**config.mk**
```make
export PLATFORM = asap7
export DESIGN_NAME = out_accumulator
export DESIGN_NICKNAME = d
export VERILOG_FILES = /design/src/rtl/acc_pkg.sv /design/src/rtl/acc_row_saturate.sv /design/src/rtl/out_accumulator.sv
export SDC_FILE = /design/constraint.sdc
export NUM_CORES = 1
export LEC_CHECK = 0
export BUFFER_PORTS_ARGS = -buffer_cell BUFx2_ASAP7_75t_R
export CORE_MARGIN = 1.2
export CORE_UTILIZATION = 55
export CORNER = BC
export DETAILED_ROUTE_END_ITERATION = 8
export HOLD_SLACK_MARGIN = 5.0
export PLACE_DENSITY_LB_ADDON = 0.15
export SYNTH_ARGS = -nofsm -noshare
export SYNTH_HDL_FRONTEND = slang
export SYNTH_SLANG_ARGS = --single-unit
```
**constraint.sdc**
```tcl
# times in ps, capacitances in fF
create_clock -name clock -period 260 [get_ports clock]
set_input_delay 52 -clock clock [delete_from_list [all_inputs] [get_ports clock]]
set_output_delay 52 -clock clock [all_outputs]
set_load 2 [all_outputs]
```
**src/rtl/acc_pkg.sv**
```systemverilog
// Shared types and helpers for the output accumulator: default element widths,
// accumulator type, drain state enum and the output saturation function.
`ifndef OUT_BIN_LEN
`define OUT_BIN_LEN 8
`endif
`ifndef ACC_BIN_LEN
`define ACC_BIN_LEN 12
`endif
`ifndef OUTPUT_HEIGHT
`define OUTPUT_HEIGHT 2
`endif
`ifndef OUTPUT_WIDTH
`define OUTPUT_WIDTH 2
`endif

package acc_pkg;

  localparam int ACC_BIN_LEN_DEF = `ACC_BIN_LEN;

  typedef logic signed [ACC_BIN_LEN_DEF-1:0] acc_t;

  typedef enum logic {
    ACCUM = 1'b0,
    DRAIN = 1'b1
  } acc_state_e;

  // Clamp a sign-extended value into the signed range of an out_bits-wide word.
  // Working at 64 bits lets one function serve any accumulator/output width pair.
  function automatic logic signed [63:0] sat_to_out(input logic signed [63:0] v,
                                                    input int unsigned out_bits);
    logic signed [63:0] max_v;
    logic signed [63:0] min_v;
    max_v = (64'sd1 <<< (out_bits - 1)) - 64'sd1;
    min_v = -(64'sd1 <<< (out_bits - 1));
    if (v > max_v)      return max_v;
    else if (v < min_v) return min_v;
    else                return v;
  endfunction

endpackage

```
**src/rtl/acc_row_saturate.sv**
```systemverilog
// Combinational clamp of one accumulator row (W x ACC_BIN_LEN) down to
// W x OUT_BIN_LEN signed output elements.
module acc_row_saturate
  import acc_pkg::*;
#(
  parameter int OUT_BIN_LEN  = `OUT_BIN_LEN,
  parameter int ACC_BIN_LEN  = `ACC_BIN_LEN,
  parameter int OUTPUT_WIDTH = `OUTPUT_WIDTH
) (
  input  logic [OUTPUT_WIDTH*ACC_BIN_LEN-1:0] i_row,
  output logic [OUTPUT_WIDTH*OUT_BIN_LEN-1:0] o_row
);

  // NOTE: combinational blocks use blocking '=' so later statements see earlier results;
  // registers elsewhere use '<=' so every flop samples pre-edge values.
  always_comb begin
    o_row = '0;
    for (int j = 0; j < OUTPUT_WIDTH; j++) begin
      o_row[j*OUT_BIN_LEN +: OUT_BIN_LEN] =
        OUT_BIN_LEN'(sat_to_out(64'($signed(i_row[j*ACC_BIN_LEN +: ACC_BIN_LEN])),
                                OUT_BIN_LEN));
    end
  end

endmodule

```
**src/rtl/out_accumulator.sv**
```systemverilog
// Multi-pass output tile accumulator: sums adder-stage tiles in wide registers,
// then drains the finished tile one saturated row per beat.
module out_accumulator
  import acc_pkg::*;
#(
  parameter int OUT_BIN_LEN   = `OUT_BIN_LEN,
  parameter int ACC_BIN_LEN   = `ACC_BIN_LEN,
  parameter int OUTPUT_HEIGHT = `OUTPUT_HEIGHT,
  parameter int OUTPUT_WIDTH  = `OUTPUT_WIDTH,
  localparam int RIDX_W = (OUTPUT_HEIGHT > 1) ? $clog2(OUTPUT_HEIGHT) : 1
) (
  input  logic                                            clock,
  input  logic                                            reset_n,
  input  logic                                            in_valid,
  input  logic                                            in_first,
  input  logic                                            in_last,
  input  logic [OUTPUT_HEIGHT*OUTPUT_WIDTH*OUT_BIN_LEN-1:0] in_vals,
  output logic                                            in_ready,
  output logic                                            out_valid,
  input  logic                                            out_ready,
  output logic [OUTPUT_WIDTH*OUT_BIN_LEN-1:0]             out_row,
  output logic [RIDX_W-1:0]                               out_row_idx,
  output logic                                            out_last
);

  localparam logic [RIDX_W-1:0] LAST_ROW = RIDX_W'(OUTPUT_HEIGHT - 1);

  acc_state_e                     r_state;
  acc_state_e                     w_state_nxt;
  logic [RIDX_W-1:0]              r_row_idx;
  logic [RIDX_W-1:0]              w_row_idx_nxt;
  logic signed [ACC_BIN_LEN-1:0]  r_acc    [OUTPUT_HEIGHT][OUTPUT_WIDTH];
  logic signed [ACC_BIN_LEN-1:0]  w_in_ext [OUTPUT_HEIGHT][OUTPUT_WIDTH];
  logic [OUTPUT_WIDTH*ACC_BIN_LEN-1:0] w_sel_row;
  logic                           w_accept;
  logic                           w_xfer;

  assign w_accept = in_valid  && (r_state == ACCUM);
  assign w_xfer   = out_ready && (r_state == DRAIN);

  // NOTE: every signal gets a default before the case so no path leaves it
  // unassigned, which would otherwise infer a latch.
  always_comb begin
    w_state_nxt   = r_state;
    w_row_idx_nxt = r_row_idx;
    case (r_state)
      ACCUM: begin
        if (w_accept && in_last) begin
          w_state_nxt   = DRAIN;
          w_row_idx_nxt = '0;
        end
      end
      DRAIN: begin
        if (w_xfer) begin
          if (r_row_idx == LAST_ROW) begin
            w_state_nxt   = ACCUM;
            w_row_idx_nxt = '0;
          end else begin
            w_row_idx_nxt = r_row_idx + 1'b1;
          end
        end
      end
      default: begin
        w_state_nxt   = ACCUM;
        w_row_idx_nxt = '0;
      end
    endcase
  end

  always_ff @(posedge clock or negedge reset_n) begin
    if (!reset_n) begin
      r_state   <= ACCUM;
      r_row_idx <= '0;
    end else begin
      r_state   <= w_state_nxt;
      r_row_idx <= w_row_idx_nxt;
    end
  end

  // Sign-extend each incoming element to accumulator width.
  always_comb begin
    w_in_ext = '{default: '0};
    for (int r = 0; r < OUTPUT_HEIGHT; r++) begin
      for (int c = 0; c < OUTPUT_WIDTH; c++) begin
        w_in_ext[r][c] =
          ACC_BIN_LEN'($signed(in_vals[(r*OUTPUT_WIDTH + c)*OUT_BIN_LEN +: OUT_BIN_LEN]));
      end
    end
  end

  // NOTE: the accumulator array is reset on purpose: a non-first pass after
  // reset must add onto zero, and a reset mid-drain must discard the tile.
  always_ff @(posedge clock or negedge reset_n) begin
    if (!reset_n) begin
      for (int r = 0; r < OUTPUT_HEIGHT; r++) begin
        for (int c = 0; c < OUTPUT_WIDTH; c++) begin
          r_acc[r][c] <= '0;
        end
      end
    end else if (w_accept) begin
      for (int r = 0; r < OUTPUT_HEIGHT; r++) begin
        for (int c = 0; c < OUTPUT_WIDTH; c++) begin
          r_acc[r][c] <= in_first ? w_in_ext[r][c] : r_acc[r][c] + w_in_ext[r][c];
        end
      end
    end
  end

  always_comb begin
    w_sel_row = '0;
    for (int c = 0; c < OUTPUT_WIDTH; c++) begin
      w_sel_row[c*ACC_BIN_LEN +: ACC_BIN_LEN] = r_acc[r_row_idx][c];
    end
  end

  acc_row_saturate #(
    .OUT_BIN_LEN  (OUT_BIN_LEN),
    .ACC_BIN_LEN  (ACC_BIN_LEN),
    .OUTPUT_WIDTH (OUTPUT_WIDTH)
  ) u_row_saturate (
    .i_row (w_sel_row),
    .o_row (out_row)
  );

  assign in_ready    = (r_state == ACCUM);
  assign out_valid   = (r_state == DRAIN);
  assign out_last    = (r_state == DRAIN) && (r_row_idx == LAST_ROW);
  assign out_row_idx = r_row_idx;

endmodule

```
Word-level counts from Yosys, hierarchy flattened --
Index checks and enable logic that the tools add are counted.
Storage, ports and cells: register bits after elaboration 50, input bits 38, output and inout bits 20, logic and storage cells 44
Operators by class: $add $sub $neg 5, magnitude comparators 5, eq/ne operators 2, multiplexer cells 19, bitwise gates (word level) 2, reductions and logical operators 5
Operator list (count):
- 2-to-1 mux 24 bit | 3
- adder 12 x 8 -> 12 bit | 4
- 2-to-1 mux 12 bit | 4
- 2-to-1 mux 8 bit | 4
- greater-than comparator 12 x 8 -> 1 bit, second input constant | 2
- < comparator 12 x 8 -> 1 bit, second input constant | 2
- 2-to-1 mux 1 bit | 6
- logical AND 1 bit | 4
- inequality test 2 x 1 -> 1 bit, second input constant | 2
- one-hot mux 1 bit (2 select lines) | 2
- greater-or-equal comparator 2 bit, second input constant | 1
- inverter 1 -> 2 bit | 1
- AND reduction 2 bit | 1
- adder 1 bit, second input constant | 1
- inverter 1 bit | 1

Longest topological paths before layout --
Gate-level depths: netlist of run 1.
word-level depth 7, gate-level depth with buffers 11, mapped depth without buffers 11

Modules after synthesis --
Synthesis of run 1 repeated with hierarchy kept, for this count alone.
Second synthesis, totals: cells, all modules 772, area total of the unflattened synthesis 88.967 um2
Modules (own cells, without submodules):
- out_accumulator | times used 1, cells an instance 720, area each 84.127 um2, seq. area each 18.954 um2
- acc_row_saturate | times used 1, cells an instance 52, area each 4.841 um2, seq. area each 0.000 um2

Worst setup path before layout of run 1 --
OpenSTA, ideal clock, no wires.
kind flip-flop to flip-flop, from register r_acc[0] (netlist bit), to register r_acc[8] (netlist bit), library setup time 14.7 ps, arrival 249.1 ps, data required time 245.3 ps, slack -3.7 ps, cell stages (with the launch flop) 12, buffers on the path 0, period minus slack after synthesis 263.7 ps, cells stage by stage DFFASRHQNx1 -> INVx1 -> AND2x2 -> FAx1 -> INVx1 -> MAJx2 -> AO221x1 -> NAND2x1 -> MAJx2 -> MAJx2 -> AND4x1 -> OR4x1
On the way: word-level cells in the longest chain between the ends 2
Ends and longest elaborated chain:
- start, declared | RTL line out_accumulator.sv:32 | logic signed [ACC_BIN_LEN-1:0] r_acc [OUTPUT_HEIGHT][OUTPUT_WIDTH];
- start signal, assigned by index | RTL line out_accumulator.sv:103 | r_acc[r][c] <= in_first ? w_in_ext[r][c] : r_acc[r][c] + w_in_ext[r][c];
- adder 12 x 8 -> 12 bit | RTL line out_accumulator.sv:103
- 2-to-1 mux 12 bit | RTL line out_accumulator.sv:103
No other way between the ends. A chain may end at the register's enable or synchronous reset.

Worst setup path in the final report of run 1 --
from register r_row_idx (netlist: out_row_idx), to output out_row[2]
On the way: word-level cells in the longest chain between the ends 7, elaborated cells between the ends (all ways) 8, those cells by class order compare (2); mux (5); bitwise (1)
Ends and longest elaborated chain:
- start, declared | RTL line out_accumulator.sv:30 | logic [RIDX_W-1:0] r_row_idx;
- start signal, assigned | RTL line out_accumulator.sv:76 | r_row_idx <= w_row_idx_nxt;
- inverter 1 -> 2 bit (implied by the code) (*) | RTL line out_accumulator.sv:112 | w_sel_row[c*ACC_BIN_LEN +: ACC_BIN_LEN] = r_acc[r_row_idx][c];
- 2-to-1 mux 24 bit (*) (3 in a row)
- < comparator 12 x 8 -> 1 bit | RTL line acc_pkg.sv:36 | else if (v < min_v) return min_v;
- 2-to-1 mux 8 bit | RTL line acc_pkg.sv:36
- 2-to-1 mux 8 bit (*) | RTL line acc_pkg.sv:35 | if (v > max_v) return max_v;
- end, declared | RTL line out_accumulator.sv:21 | output logic [OUTPUT_WIDTH*OUT_BIN_LEN-1:0] out_row,
Mark *: on every way between the ends. The rest lies on a longest branch, timed or not. The select of a mux whose other input is x is not followed.

==> results.cfg, run 1 <==
[floorplanning]
start_util_pct = 57.0
dieHeight_um = 14.9
die_w_um = 14.9
core.rowCount = 45
core_sq_um = 152
die_area_sq_um = 223
ioPinCount = 58

[setup_path]
path_max_fanout = 9
start_kind = register
path_cells = BUFx6f, AND2x4, AO21x1, AO21x1, NAND2x2, AO21x1, BUFx3
cpMaxStageDelayCell = DFFASRHQNx1
crit_buf_inv = 2
critPathKind = reg2out
critPathArrivalTime_ps = 225
worst-endpoint-required_ps = 208
crit_family = compound AO/OA/AOI/OAI gates
crit_top_cell = AO21x1
cpPeakStageDelay_ps = 52
end_kind = output port

[detailed_routing]
drc_errors = 0
drt_iter0_drc = 202
drtPass1Iterations = 5
drt-total-wl_um = 2000
drt-vias-per-instance = 7.82
vias = 7494
wire_per_inst_um = 2.08
antenna_left = 0

[logic_synthesis]
syn_inst = 752
yosysMostFrequentCell = AO21x1
syn-cell-area_sq_um = 86.4
synth_top_area_share_pct = 21.9
synth.largest_area_cell = DFFASRHQNx1
async_flop_share_pct = 100
yosysSeqAreaShare_pct = 21.9
ys_types = 44
yosys_most_used_dff = DFFASRHQNx1
yosysWarnings = 1
synth_area_leaders = DFFASRHQNx1, AO21x1, NAND2x1
synth_commonest_cells = AO21x1, INVx1, NAND2x1
syn_avg_cell_area_sq_um = 0.115
ys_ff_latch = 50

[timing]
layout_min_cycle_time_ps = 277
setup_viol = 15
holdWs_ps = 21.6
fmax_mhz = 3610
rsz0062_at_grt = yes
slew_viol_final = 0
skew_ps = 2.95
slew-limit-headroom_pct = 63.9
worst_pin_slew_ps = 115
fin_ws_ps = -17.2
hold_violations = 0
fin_crit_sh_pct = 107

[clocking]
clockBufferDepth = 2
htreeDepth = 2
cts_tree = done
ctsRootBufferMaster = BUFx4
cts.sinks = 50
cts_buffers = 5
clkTransAtPathRegs_ps = 23
insertion_delay_ps = 47

[placed_design]
gp_congestion = 0.580
post-place-ws_ps = -20.2
port_buffers = 57
place_inst = 941
dp_hpwl_um = 1480

[outcome]
status = complete, but fails checks
violations = setup timing

[global_routing]
grt-ovfl-total = 0
grt_pass1_vias = 6937
grt_usage_pct = 10.8
grt_pass1_wl_um = 3230
grt_start_max_net_pins = 32

[power_and_ir_drop]
power.total_mw = 3.27
irDropWorstVdd_mv = 7.45
power_leakage_nw = 55.5
power_density_nw_per_um2 = 33400

[finish]
n_antenna_cell = 0
layout.cells.non_filler = 958
syn_to_final_growth_pct = 13.4
drive_above_1_share_pct = 35.6
fin_nets = 909

[hold_path]
hp-class = in2reg

[flow_run]
drv_cap = 0
==> path summary, 6_finish.rpt <==
| kind | start | endpoint | slack (ps) | cells after the start |
|---|---|---|---|---|
| min in group asynchronous | reset_n | r_acc[44] | 24 | 1 |
| max reg2reg | r_acc[0] | r_acc[8] | -3 | 11 |
| min reg2reg | r_acc[28] | r_acc[28] | 49 | 1 |
| min | in_last | out_row_idx | 22 | 3 |
| max | out_row_idx | out_row[2] | -17 | 7 |
| max in group asynchronous | reset_n | r_acc[11] | 172 | 2 |
==> registers in the layout, indices dropped and copies added (netlist names) <==
signal / count
r_acc: 48
out_valid: 1
out_row_idx: 1
==> layout make-up <==
class                           instances  area (sq um)
Clock buffer                            5         0.510
Sequential cell                        50          19.0
Timing Repair Buffer                  117          9.96
Fill cell                             825          53.6
Inverter                               80          3.66
Tap cell                               90          2.62
Clock inverter                          3         0.248
Tie cell                               50          2.19
Multi-Input combinational cell        563          59.9
==> through the flow <==
| step | utilization, % | TNS, ps | instance area (sq um) |
|---|---|---|---|
| after floorplan | - | -1.73 | 88.6 |
| after global placement | 63.2 | -62.2 | 95.8 |
| after detailed placement | 63.2 | -85.6 | 95.8 |
| after CTS | 64.3 | -200 | 97.4 |
| after global routing | 64.7 | -317 | 98.0 |
| final | 64.7 | -212 | 98.0 |
==> metal layers <==
| layer | GRT usage [%] | wire length, um |
|---|---|---|
| M5 | 2.24 | 38 |
| M4 | 2.48 | 226 |
| M7 | 0 | 0 |
| M3 | 22.3 | 1030 |
| M2 | 25.0 | 706 |
| M6 | 0 | 0 |
==> cells by family after synthesis <==
logic type      after synthesis  share of synthesized area (%)
buf+inv                     138                           9.23
fa+ha+maj                    29                           4.74
flops                        50                           21.9
xor+xnor                     12                           2.23
compound gates              280                           35.8
other cells                   1                         0.0506
simple gates                242                           26.0
==> layout by cell type (no fill, tap or decap), types with 25 or more instances in the layout <==
| master | instances |
|---|---|
| BUFx3 | 68 |
| AO21x1 | 104 |
| INVx1 | 73 |
| NOR2x1 | 40 |
| BUFx2 | 43 |
| MAJx2 | 25 |
| DFFASRHQNx1 | 50 |
| TIEHIx1 | 50 |
| NAND2x1 | 54 |
| OA21x2 | 39 |
==> where the power goes <==
| group | switching [mW] | leakage, nW | internal [mW] | total (mW) |
|---|---|---|---|---|
| registers | 0.206 | 5.85 | 0.499 | 0.705 |
| clock network | 0.112 | 0.560 | 0.0538 | 0.165 |
| logic | 1.19 | 49.1 | 1.22 | 2.40 |
==> worst min-delay path: stages <==
cell and delay, ps:
BUFx2 10, NAND2x1 6, AO32x1 14
==> what timing repair did <==
action,in CTS,in global routing
hold buffers,0,0
gates cloned,0,0
setup buffers,5,4
setup endpoints to repair,19,22
pin swaps,3,15
resized for setup,21,6
No activity file was read; power rests on OpenSTA's default activity.
==> inputs of run 2 (changes only) <==
- SETUP_SLACK_MARGIN: default -> 40.0
==> run 2 against run 1 <==
Effect of this change: the flow still finishes with violations (setup timing); sequential share of layout area decreased by 1.0 points; final area increased by 5.5%; hold slack got worse by 3.3 ps; clock power about the same; core utilization increased by 3.5 points; combinational power increased by 14%; critical path type unchanged; critical endpoint is now out_row[1]; largest cell class unchanged.
==> results.cfg, run 2 (synthesized netlist as in run 1, its figures left out) <==
[setup_path]
worst-endpoint-required_ps = 208
critPathKind = reg2out
r2r_cells = 11
reg2reg_slack_ps = 3
end_kind = output port
reg2reg_from = r_acc[0]
path_max_fanout = 7
r2r-end = r_acc[8]
start_kind = register
critPathArrivalTime_ps = 222

[floorplanning]
core.rowCount = 45
dieHeight_um = 14.9
core_sq_um = 152
die_area_sq_um = 223
start_util_pct = 57.0
die_w_um = 14.9
ioPinCount = 58

[finish]
layout.cells.non_filler = 997
fin_util_pct = 68.2
n_antenna_cell = 0
drive_above_1_share_pct = 40.2
fin_nets = 948
largest-register = r_acc
final_cell_mix = AO21x1, BUFx3, INVx1
largest_reg_flops = 48
syn_to_final_growth_pct = 19.6
mostFrequentLayoutCell = AO21x1

[detailed_routing]
drt_iter0_drc = 174
wire_per_inst_um = 2.08
drt-total-wl_um = 2070
antenna_left = 0
vias = 7798
drtPass1Iterations = 4
drc_errors = 0
drt-vias-per-instance = 7.82

[timing]
skew_ps = 3.87
fin_ws_ps = -14.2
rsz0062_at_grt = yes
hold_violations = 0
slew-limit-headroom_pct = 63.8
slew_viol_final = 0
setup_viol = 14
fin_crit_sh_pct = 105
layout_min_cycle_time_ps = 274
worst_pin_slew_ps = 116
tns_ps = -180
fmax_mhz = 3650

[clocking]
clkTransAtPathRegs_ps = 23
ctsRootBufferMaster = BUFx4
cts.sinks = 50
insertion_delay_ps = 47
cts_buffers = 5
htreeDepth = 2
clockBufferDepth = 2
ctsHoldBuffers = 0
cts_tree = done

[placed_design]
post-place-ws_ps = -26.2
port_buffers = 57
place_inst = 934
gp_congestion = 0.579
dp_hpwl_um = 1440

[power_and_ir_drop]
power_leakage_nw = 60.6
power.total_mw = 3.59
power_density_nw_per_um2 = 34700
irDropWorstVdd_mv = 7.27

[global_routing]
grt_usage_pct = 11.0
grt-ovfl-total = 0
grt_pass1_vias = 6977
grt_pass1_wl_um = 3280
grt_start_max_net_pins = 38

[outcome]
violations = setup timing
status = complete, but fails checks

[flow_run]
drv_cap = 0

[hold_path]
hp-class = in2async
run 2: cell types whose count changed in the layout (fill, tap and decap cells not counted), sizes merged:
| cell | delta |
|---|---|
| BUF | +38 |
| INV | +1 |
run 2: per-layer routing:
layer  track usage, %  wire (um)  vias up
M3               23.1       1070      489
M7                  0          0        -
M2               25.2        742     4323
M5               2.15         44        2
M6                  0          2        0
M1                  -          -     2940
M4               2.24        213       44
run 2: cell type report:
type                       instances  area, sq um
multi-input combinational        563         60.8
fill                             838         48.2
clock buffer                       5        0.510
tap                               90         2.62
timing repair inverter             1       0.0729
inverter                          80         3.75
timing repair buffer             155         14.3
sequential                        50         19.0
tie                               50         2.19
clock inverter                     3        0.248
run 2: per-stage QoR:
step	area (sq um)	hold WS, ps
after floorplan	89.6	35.1
after global placement	95.8	48.4
after detailed placement	95.8	49.0
after CTS	101	21.2
after global routing	103	18.0
final	103	18.3
run 2: where the power goes:
| group | internal (mW) | switching, mW |
|---|---|---|
| sequential | 0.499 | 0.187 |
| combinational | 1.44 | 1.30 |
| clock | 0.0538 | 0.112 |
run 2: how the worst max path moves through the flow:
stage                      startpoint         end  slack, ps  cells after the start
final                     out_row_idx  out_row[1]        -14                      7
after global routing      out_row_idx  out_row[8]        -20                      7
after CTS                 out_row_idx  out_row[8]        -12                      7
after detailed placement  in_vals[24]    r_acc[8]        -26                     11
after global placement    in_vals[24]    r_acc[8]        -21                     11
after floorplan              r_acc[0]    r_acc[8]         -1                     11
run 2: worst max-delay path, stage by stage (launching register included):
cell and delay (ps):
DFFASRHQNx1 50, BUFx3 22, INVx4 10, AND4x1 23, OA21x2 18, NOR2x2 13
AO21x1 20, BUFx3 15
run 2: what timing repair did:
| action | CTS | global route |
|---|---|---|
| pin swaps | 32 | 32 |
| cloned | 3 | 0 |
| endpoints found under the setup margin | 42 | 46 |
| setup buffers | 38 | 14 |
| gates resized for setup | 42 | 16 |
==> inputs of run 3 (changes only) <==
- BUFFER_PORTS_ARGS: -buffer_cell BUFx2_ASAP7_75t_R -> default
- DONT_BUFFER_PORTS: default -> 1
- clock period: 260 -> 338 ps (I/O delays scaled with it)
==> run 3 against run 2 <==
Effect of this change: the flow now finishes without violations; final area shrank 13%; highest routed layer is now M5; via count is 9.0% lower; sequential share of layout area rose by 2.8 points; largest power group unchanged; clock-buffer cell count grew 3; setup slack better by 59 ps; die area stayed put; non-clock buffer count is 140 lower; clock power is 8% lower; power fell by 37%.
==> results.cfg, run 3 (synthesized netlist as in run 1, its figures left out) <==
[finish]
largest_reg_flops = 48
fin_nets = 807
n_antenna_cell = 0
seq_area_sq_um = 19.0
mostFrequentLayoutCell = AO21x1
largest-register = r_acc
final_cell_mix = AO21x1, INVx1, NAND2x1
multi_input_area_sq_um = 59.6
n_fill_cell = 862
syn_to_final_growth_pct = 3.58
layout.cells.non_filler = 856
drive_above_1_share_pct = 26.5
final_area_sq_um = 89.5

[global_routing]
grt_pass1_vias = 6388
grt_start_max_net_pins = 54
grt_pass1_wl_um = 3070
grt-ovfl-total = 0
grt-busiest-layer = M2
grtUsagem4_pct = 4.07
grt_use_m3_pct = 21.5
grt.m2_usage_pct = 22.2
grt_usage_pct = 10.3

[setup_path]
start_kind = register
cpPeakStageDelay_ps = 52
cpMaxStageDelayCell = DFFASRHQNx1
crit_top_cell = AO21x1
path_max_fanout = 18
path_cells = BUFx10, AND2x2, AO21x1, AO21x1, NAND2x2, AO21x1
critPathKind = reg2out
critPathArrivalTime_ps = 225
reg2reg_slack_ps = 57
end_kind = output port
worst-endpoint-required_ps = 270

[timing]
layout_min_cycle_time_ps = 293
tns_ps = 0
skew_ps = 2.88
fmax_mhz = 3410
hold_violations = 0
fin_crit_sh_pct = 86.7
worst_pin_slew_ps = 173
slew-limit-headroom_pct = 45.8
slew_viol_final = 0
rsz0062_at_grt = no
setup_viol = 0

[clocking]
cts_buffers = 5
cts.sinks = 50
ctsRootBufferMaster = BUFx4
htreeDepth = 2
clockBufferDepth = 2
cts_tree = done
insertion_delay_ps = 46
clkTransAtPathRegs_ps = 22

[floorplanning]
core.rowCount = 45
start_util_pct = 57.0
ioPinCount = 58
die_w_um = 14.9
core_sq_um = 152
die_area_sq_um = 223
dieHeight_um = 14.9

[placed_design]
dp_hpwl_um = 1360
placed_cell_area_sq_um = 87.9
gp_congestion = 0.564
place_inst = 843
port_buffers = 0

[power_and_ir_drop]
p_comb_share_pct = 67.6
seqPwrFrac_pct = 25.7
power_switching_share_pct = 47.3
p_switching_mw = 1.08
irDropWorstVdd_mv = 5.17
power_density_nw_per_um2 = 25400
pwr-share-clk_pct = 6.7
intPower_mw = 1.20
power_leakage_nw = 48.9
power.total_mw = 2.28

[hold_path]
hp-class = in2async

[detailed_routing]
drt-total-wl_um = 1940
antenna_left = 0
wire_per_inst_um = 2.27
drt-vias-per-instance = 8.29
vias = 7099
drt_iter0_drc = 134
drtPass1Iterations = 6
drc_errors = 0

[outcome]
status = complete, no violations

[flow_run]
drv_cap = 0
[run 3: worst paths after layout]
check                      cells after the start        start     endpoint
min in group clock                             2  in_vals[30]     r_acc[6]
hold / removal                                 1      reset_n    r_acc[18]
max in group asynchronous                      1      reset_n    r_acc[10]
setup / recovery                               6  out_row_idx  out_row[13]
hold reg to reg                                1    r_acc[28]    r_acc[28]
setup reg to reg                              11     r_acc[0]     r_acc[8]
[run 3: routing by layer]
metal,wire (um),vias up
M2,674,3932
M6,0,0
M1,-,2659
M4,253,30
M3,974,478
M5,39,0
M7,0,-
[run 3: worst max-delay path: cells and delay by family, from the launching register on]
family | cells | cell delay (ps)
AO/OA/AOI/OAI | 3 | 60
buffers and inverters | 1 | 25
flip-flops | 1 | 52
AND/OR/NAND/NOR | 2 | 35
[run 3: power groups by stage]
stage,Sequential (mW),Clock (mW),Combinational [mW]
2_1_floorplan,0.490,0,1.50
3_3_place_gp,0.588,0,1.48
3_5_place_dp,0.590,0,1.50
4_1_cts,0.584,0.154,1.51
5_1_grt,0.599,0.160,1.60
6_report,0.586,0.152,1.54
[run 3: what timing repair did]
action | in CTS | in global routing
hold buffers | 2 | 0
endpoints found under the setup margin | 14 | 14
pin swaps | 0 | 0
endpoints found under the hold margin | 48 | 0
gates cloned | 0 | 1
gates resized for setup | 7 | 2
setup buffers | 0 | 2
[run 3: layout make-up]
type / instances / area share, %
multi-input cells: 563 / 66.6
flip-flops and latches: 50 / 21.2
inverters: 80 / 4.09
well taps: 90 / 2.93
tie cells: 50 / 2.44
repair buffers: 15 / 1.71
clock buffers: 8 / 1.11
[run 3: metrics by stage]
step,hold slack [ps],setup WS (ps),util [%]
after floorplan,46.2,63.2,-
after global placement,48.1,52.1,58.0
after detailed placement,48.5,50.0,58.0
after CTS,12.7,41.6,58.8
after global routing,11.9,37.5,59.1
final,12.6,45.1,59.1
